### config.mk
export PLATFORM = asap7
export DESIGN_NAME = display_scan_ctrl
export DESIGN_NICKNAME = d
export VERILOG_FILES = /design/src/rtl/display_scan_ctrl.sv
export SDC_FILE = /design/constraint.sdc
export NUM_CORES = 1
export LEC_CHECK = 0
export ABC_AREA = 1
export BUFFER_PORTS_ARGS = -buffer_cell BUFx3_ASAP7_75t_R
export CAP_MARGIN = 5
export CORE_AREA = 1 1 11.3 21.7
export CORNER = TC
export DETAILED_ROUTE_END_ITERATION = 10
export DIE_AREA = 0 0 12.3 22.7
export GPL_ROUTABILITY_DRIVEN = 1
export GPL_TIMING_DRIVEN = 0
export PLACE_DENSITY = 0.44
export SKIP_LAST_GASP = 1
export SLEW_MARGIN = 20
export SYNTH_ARGS = -nofsm -noshare
export SYNTH_HDL_FRONTEND = slang
export SYNTH_SLANG_ARGS = --single-unit
export TNS_END_PERCENT = 30
### constraint.sdc
# times in ps, capacitances in fF
create_clock -name clk -period 370 [get_ports clk]
set_clock_uncertainty 5 [all_clocks]
set_input_delay 55.5 -clock clk [delete_from_list [all_inputs] [get_ports clk]]
set_output_delay 55.5 -clock clk [all_outputs]
set_load 1 [all_outputs]
### src/rtl/display_scan_ctrl.sv
// Multiplexed 7-segment scanner: double-buffered digits,
// per-digit blank/blink and leading-zero suppression.
module display_scan_ctrl #(
  parameter int NUM_DIGITS  = 4,
  parameter int DIGIT_W     = 4,
  parameter int REFRESH_DIV = 100000,
  parameter int BLINK_DIV   = 64,
  localparam int SW =
    (NUM_DIGITS > 1) ? $clog2(NUM_DIGITS) : 1
) (
  input  logic                          clk,
  input  logic                          rst_n,
  input  logic                          en,
  input  logic                          load,
  input  logic [NUM_DIGITS*DIGIT_W-1:0] digits_in,
  input  logic [NUM_DIGITS-1:0]         blank_mask,
  input  logic [NUM_DIGITS-1:0]         blink_mask,
  input  logic                          lz_suppress,
  output logic [DIGIT_W-1:0]            digit_BCD,
  output logic [NUM_DIGITS-1:0]         AN,
  output logic [SW-1:0]                 AN_SEL,
  output logic                          frame_tick,
  output logic                          busy
);

  localparam int PW = $clog2(REFRESH_DIV);
  localparam int BW =
    (BLINK_DIV > 1) ? $clog2(BLINK_DIV) : 1;

  localparam logic [PW-1:0] PRESC_LAST =
    PW'(REFRESH_DIV - 1);
  localparam logic [SW-1:0] IDX_LAST =
    SW'(NUM_DIGITS - 1);
  localparam logic [BW-1:0] BLINK_LAST =
    BW'(BLINK_DIV - 1);

  typedef logic [NUM_DIGITS-1:0][DIGIT_W-1:0] digits_t;

  logic [PW-1:0] presc_q;
  logic [SW-1:0] idx_q;
  logic [SW-1:0] idx_next;
  logic [BW-1:0] bcnt_q;
  logic          phase_q;
  logic          phase_next;
  digits_t       active_q;
  digits_t       pending_q;
  digits_t       active_next;
  logic          slot_tick;
  logic          wrap;
  logic          swap;

  logic [NUM_DIGITS-1:0] sup;
  logic [NUM_DIGITS-1:0] an_lit;
  logic                  dark;

  assign slot_tick = en && (presc_q == PRESC_LAST);
  assign wrap      = slot_tick && (idx_q == IDX_LAST);
  assign swap      = frame_tick && busy;

  always_comb begin
    idx_next = idx_q;
    if (slot_tick) begin
      if (idx_q == IDX_LAST) idx_next = '0;
      else                   idx_next = idx_q + 1'b1;
    end
  end

  assign phase_next =
    (wrap && (bcnt_q == BLINK_LAST)) ? ~phase_q
                                     : phase_q;

  assign active_next = swap ? pending_q : active_q;

  // A digit is suppressed when it and all higher
  // digits are zero; the ones digit always shows.
  always_comb begin
    logic z;
    z   = 1'b1;
    sup = '0;
    for (int i = NUM_DIGITS - 1; i >= 0; i--) begin
      z      = z && (active_next[i] == '0);
      sup[i] = lz_suppress && z && (i != 0);
    end
  end

  always_comb begin
    an_lit = '1;
    for (int i = 0; i < NUM_DIGITS; i++) begin
      if (idx_next == SW'(i)) an_lit[i] = 1'b0;
    end
  end

  assign dark = blank_mask[idx_next]
              | (blink_mask[idx_next] & phase_next)
              | sup[idx_next];

  always_ff @(posedge clk or negedge rst_n) begin
    if (!rst_n) begin
      presc_q <= '0;
      idx_q   <= '0;
    end else if (en) begin
      presc_q <= slot_tick ? '0 : presc_q + 1'b1;
      idx_q   <= idx_next;
    end
  end

  always_ff @(posedge clk or negedge rst_n) begin
    if (!rst_n) begin
      bcnt_q  <= '0;
      phase_q <= 1'b0;
    end else if (wrap) begin
      bcnt_q  <= (bcnt_q == BLINK_LAST) ? '0
                                        : bcnt_q + 1'b1;
      phase_q <= phase_next;
    end
  end

  // Pending moves to active one cycle after the wrap;
  // a load in that same cycle refills pending.
  always_ff @(posedge clk or negedge rst_n) begin
    if (!rst_n) begin
      frame_tick <= 1'b0;
      active_q   <= '0;
      pending_q  <= '0;
      busy       <= 1'b0;
    end else begin
      frame_tick <= wrap;
      active_q   <= active_next;
      if (load) pending_q <= digits_in;
      busy <= load | (busy & ~swap);
    end
  end

  always_ff @(posedge clk or negedge rst_n) begin
    if (!rst_n) begin
      AN        <= '1;
      AN_SEL    <= '0;
      digit_BCD <= '0;
    end else begin
      AN_SEL <= idx_next;
      if (!en || dark) begin
        AN        <= '1;
        digit_BCD <= '0;
      end else begin
        AN        <= an_lit;
        digit_BCD <= active_next[idx_next];
      end
    end
  end

endmodule

==> results.txt <==
- For this run, the number of Yosys warnings is 1.
- The count of final max-slew check failures came to 0.
- In this run, CTS created clock tree buffers numbering 9.
* Row count: 76
- Clock latency reported for the late side of the worst-skew pair: 64 ps
- Sorting the synthesized cells by area gives the leading types as DFFASRHQNx1_ASAP7_75t_R (44%), NOR2x1_ASAP7_75t_R (6.5%), OAI21x1_ASAP7_75t_R (6.4%), INVx1_ASAP7_75t_R (4.9%), NAND2x1_ASAP7_75t_R (4.2%).
- The design draws 0.0004774 W.
- Together, buffers and inverters on the worst path number 1.
* Top delay family on crit path: simple AND/OR/NAND/NOR gates
* Buffer depth of the longest clock path: 2
- Entering global routing, the biggest net connects 71 pins.
- For this design, the CTS-stage hold fixing added 7 buffers.
- STA puts the critical path data required time at between 400 and 500 ps.
* Clock-pin slew reported for the worst setup and hold paths after clock tree synthesis: roughly 22 ps
- Post-CTS timing repair inserted 0 buffers for setup.
* TritonCTS clock tree: built
* Number of global-route vias before repair: 3,549
- Dominant synthesized flop cell: DFFASRHQNx1_ASAP7_75t_R
- Cell chain of the critical path: AND2x2 -> NAND2x2 -> INVx2 -> NAND2x1 -> OAI21x1 -> NAND2x2 -> AND2x2 -> OAI21x1 -> NAND2x2 -> NAND2x2 -> NAND3x1
- Total number of cells along the worst setup path: 11
- Lkg Pwr: between 50 and 60 nW
* Power density over the cells: 6389 mW/mm²
- Gate power share: a little under a quarter
- Setup crit start kind: flop
- For this run, the top clock speed supported by timing is between 2 and 3 GHz.
- The floorplan step set the die height to between 20 and 25 µm.
* Cell at the slowest stage of the critical path: DFFASRHQNx1_ASAP7_75t_R
- Internal power comes to roughly 0.00031 W.
* Worst vdd ir: 1.818 mV
- Normalized max-slew margin: between 70 and 80%
- Worst Setup Path Type: reg -> reg
- Across the run, the number of max-cap violations was 0.
- The count of nets left with antenna violations once routing finished came out at 0.
- The first global-routing pass estimated around 1.8 mm of wire.
- Routability-driven placement finished with a final weighted congestion of about 0.52.
* Async SR Flop Fraction: 100.0%
- Detailed Place HPWL: 816.1 µm
- From synthesis to final layout, the design area changed by 24.18%.
- The detailed router finished its first iteration with 46 violations.
- During placement, the flow inserted port buffers numbering 39.
- For this run, the detailed router's first-pass iteration total came to 2.
- The total area inside the core boundary comes to around 210 µm².
- Via-to-Cell Ratio: 5.206
- Critical Path Sink Type: flop
- The number of failing hold endpoints at the final stage came to 0.
* Terminus of the critical flop-to-flop path: AN[2]$_DFF_PN1_
- Congestion Overflow GR: 0
* Effective utilization at floorplan: 28.58%
* Sequential share of power: roughly 42%
* Tightest Pin Transition: between 70 and 80 ps
* Post-synth cell types: 36
* Area leader, netlist: DFFASRHQNx1_ASAP7_75t_R
* Post-synthesis cell count: around 410
- The post-route netlist has between 30% and 40% of its cells at a drive strength greater than 1.
* # resized after CTS: 0
- Setup TNS: 0 ps
- Setup repair after global routing left no endpoint under its margin.
- In this run the worst hold path is classified as in -> async.
- The most numerous cell type found on the critical path is NAND2x2_ASAP7_75t_R.
* Result of the run: finished clean
- Num ports: 41
- Flops & latches, synth: 70
- In the layout the commonest cells are DFFASRHQNx1_ASAP7_75t_R (70), TIEHIx1_ASAP7_75t_R (70), INVx1_ASAP7_75t_R (67).
- Switching fraction of total power: 34.13%
* Depth of the worst register-to-register path: 11
- Syn Area/Cell: approximately 0.15 µm²
* P_sw: around 0.00016 W
- The worst path in the final design needs a cycle of about 350 ps, including I/O delays and setup.
- Via total after detailed routing: 3,660
* Number of design rule violations left after detail routing: 0
- The share of synthesized area in the top cell type comes to between 40 and 50%.
* R2R Setup Slk: around 17 ps
- The filler cells instantiated in the layout total 1,079.
* Nets@finish: between 500 and 600
* Setup violation total in the final timing report: 0
- Sequential-to-total area share from yosys stat: roughly 44%
* Routed wire per std cell: roughly 1.6 µm
- Num Clock Sinks: 70
- In this run the critical register-to-register path is launched from presc_q[13]$_DFFE_PN0P_.
- CP peak stage delay: around 80 ps
- The floorplan step set the die width to between 10 and 15 µm.
* Arrival time at the worst endpoint: about 400 ps
* Syn Std Cell Area: about 60 µm²
* Total routing usage reported by global routing: about 5.1%
* Largest fanout on the critical path: 6
- The number of antenna diodes in the final layout is 0.
- H-tree depth reported by CTS: 3
* Total Wirelength: 1.101 mm
- Clock tree root buffer cell: BUFx4_ASAP7_75t_R
- After layout, the worst path uses between 90% and 100% of the clock period.
* Die outline area: 279.2 µm²
- Clock Power Share: about a third
==> cell usage after synthesis, types with 3 or more instances <==
library cell and number:
DFFASRHQNx1_ASAP7_75t_R 70, BUFx2_ASAP7_75t_R 4, INVx2_ASAP7_75t_R 6, NAND2x1_ASAP7_75t_R 29
NAND3x1_ASAP7_75t_R 8, BUFx6f_ASAP7_75t_R 5, INVx1_ASAP7_75t_R 67, NOR2x2_ASAP7_75t_R 13
XOR2x2_ASAP7_75t_R 12, NAND3x2_ASAP7_75t_R 5, AND3x1_ASAP7_75t_R 12, AOI22x1_ASAP7_75t_R 4
OR3x1_ASAP7_75t_R 3, AOI21x1_ASAP7_75t_R 8, NAND2x2_ASAP7_75t_R 12, AND2x2_ASAP7_75t_R 5
AO21x1_ASAP7_75t_R 24, OAI21x1_ASAP7_75t_R 33, NOR2x1_ASAP7_75t_R 45, NOR3x1_ASAP7_75t_R 6
OA21x2_ASAP7_75t_R 15
==> final cells by class <==
class	count	area, µm²	share of cell area [%]
multi-input cells	248	28.37	37.97
inverters	76	3.645	4.878
repair buffers	59	5.365	7.180
flip-flops and latches	70	26.54	35.51
tie cells	70	3.062	4.098
clock inverters	2	0.1604	0.2146
clock buffers	13	1.575	2.107
plain buffers	13	1.575	2.107
well taps	152	4.432	5.932
==> through the flow <==
step | utilization, % | instances | hold slack (ps) | worst slack [ps] | instance area, µm²
finish | 35.49 | 703 | 15.67 | 17.29 | 74.72
global route | 35.49 | 703 | 13.88 | 0.6758 | 74.72
CTS | 34.81 | 690 | 0.03204 | 15.02 | 73.28
detailed placement | 33.74 | 668 | 53.98 | 11.08 | 71.03
global placement | 33.74 | 668 | 53.70 | 10.98 | 71.03
floorplan | - | 477 | 23.83 | 35.94 | 63.19
==> per-layer routing <==
metal	wire length (µm)	track usage (%)	share of wire, %	vias up
M6	0	0	0	0
M2	501	12.74	46	2073
M7	0	0	0	-
M1	-	-	-	1477
M4	49	1.239	4.5	24
M5	23	1.770	2.1	0
M3	526	9.567	48	86
==> sequential cells by signal (all words and copies together), names as in the netlist <==
signal and flops:
frame_tick 1, idx_q 2, presc_q 17, AN 4
digit_BCD 4, bcnt_q 6, active_q 16, busy 1
pending_q 16, phase_q 1, AN_SEL 2
==> power by group through the flow <==
| stage | clock network, W | logic, W | registers (W) |
|---|---|---|---|
| 3_3_place_gp | 0 | 0.000109 | 0.000208 |
| 4_1_cts | 0.000165 | 0.000111 | 0.000203 |
| 6_report | 0.000160 | 0.000114 | 0.000203 |
| 5_1_grt | 0.000172 | 0.000122 | 0.000205 |
| 2_1_floorplan | 0 | 0.0000912 | 0.000206 |
| 3_5_place_dp | 0 | 0.000109 | 0.000208 |
==> how the worst max path moves through the flow <==
stage                      endpoint                    start
CTS                 AN[2]$_DFF_PN1_   presc_q[7]$_DFFE_PN0P_
global placement    AN[2]$_DFF_PN1_   presc_q[7]$_DFFE_PN0P_
floorplan           AN[2]$_DFF_PN1_   presc_q[7]$_DFFE_PN0P_
finish              AN[2]$_DFF_PN1_  presc_q[13]$_DFFE_PN0P_
global route        AN[2]$_DFF_PN1_   presc_q[7]$_DFFE_PN0P_
detailed placement  AN[2]$_DFF_PN1_   presc_q[7]$_DFFE_PN0P_
==> cell families after synthesis <==
| kind of cell | share of synthesized area [%] |
|---|---|
| simple gates | 28.13 |
| buf+inv | 8.675 |
| compound gates | 15.29 |
| flops | 44.10 |
| xor+xnor | 3.732 |
| other cells | 0.07269 |
==> worst register-to-register path, stage by stage (launching register included) <==
cell and delay [ps]:
DFFASRHQNx1_ASAP7_75t_R 79, AND2x2_ASAP7_75t_R 36, NAND2x2_ASAP7_75t_R 16, INVx2_ASAP7_75t_R 15
NAND2x1_ASAP7_75t_R 17, OAI21x1_ASAP7_75t_R 28, NAND2x2_ASAP7_75t_R 36, AND2x2_ASAP7_75t_R 28
OAI21x1_ASAP7_75t_R 16, NAND2x2_ASAP7_75t_R 20, NAND2x2_ASAP7_75t_R 17, NAND3x1_ASAP7_75t_R 21
Power figures use the tool's default switching activity.
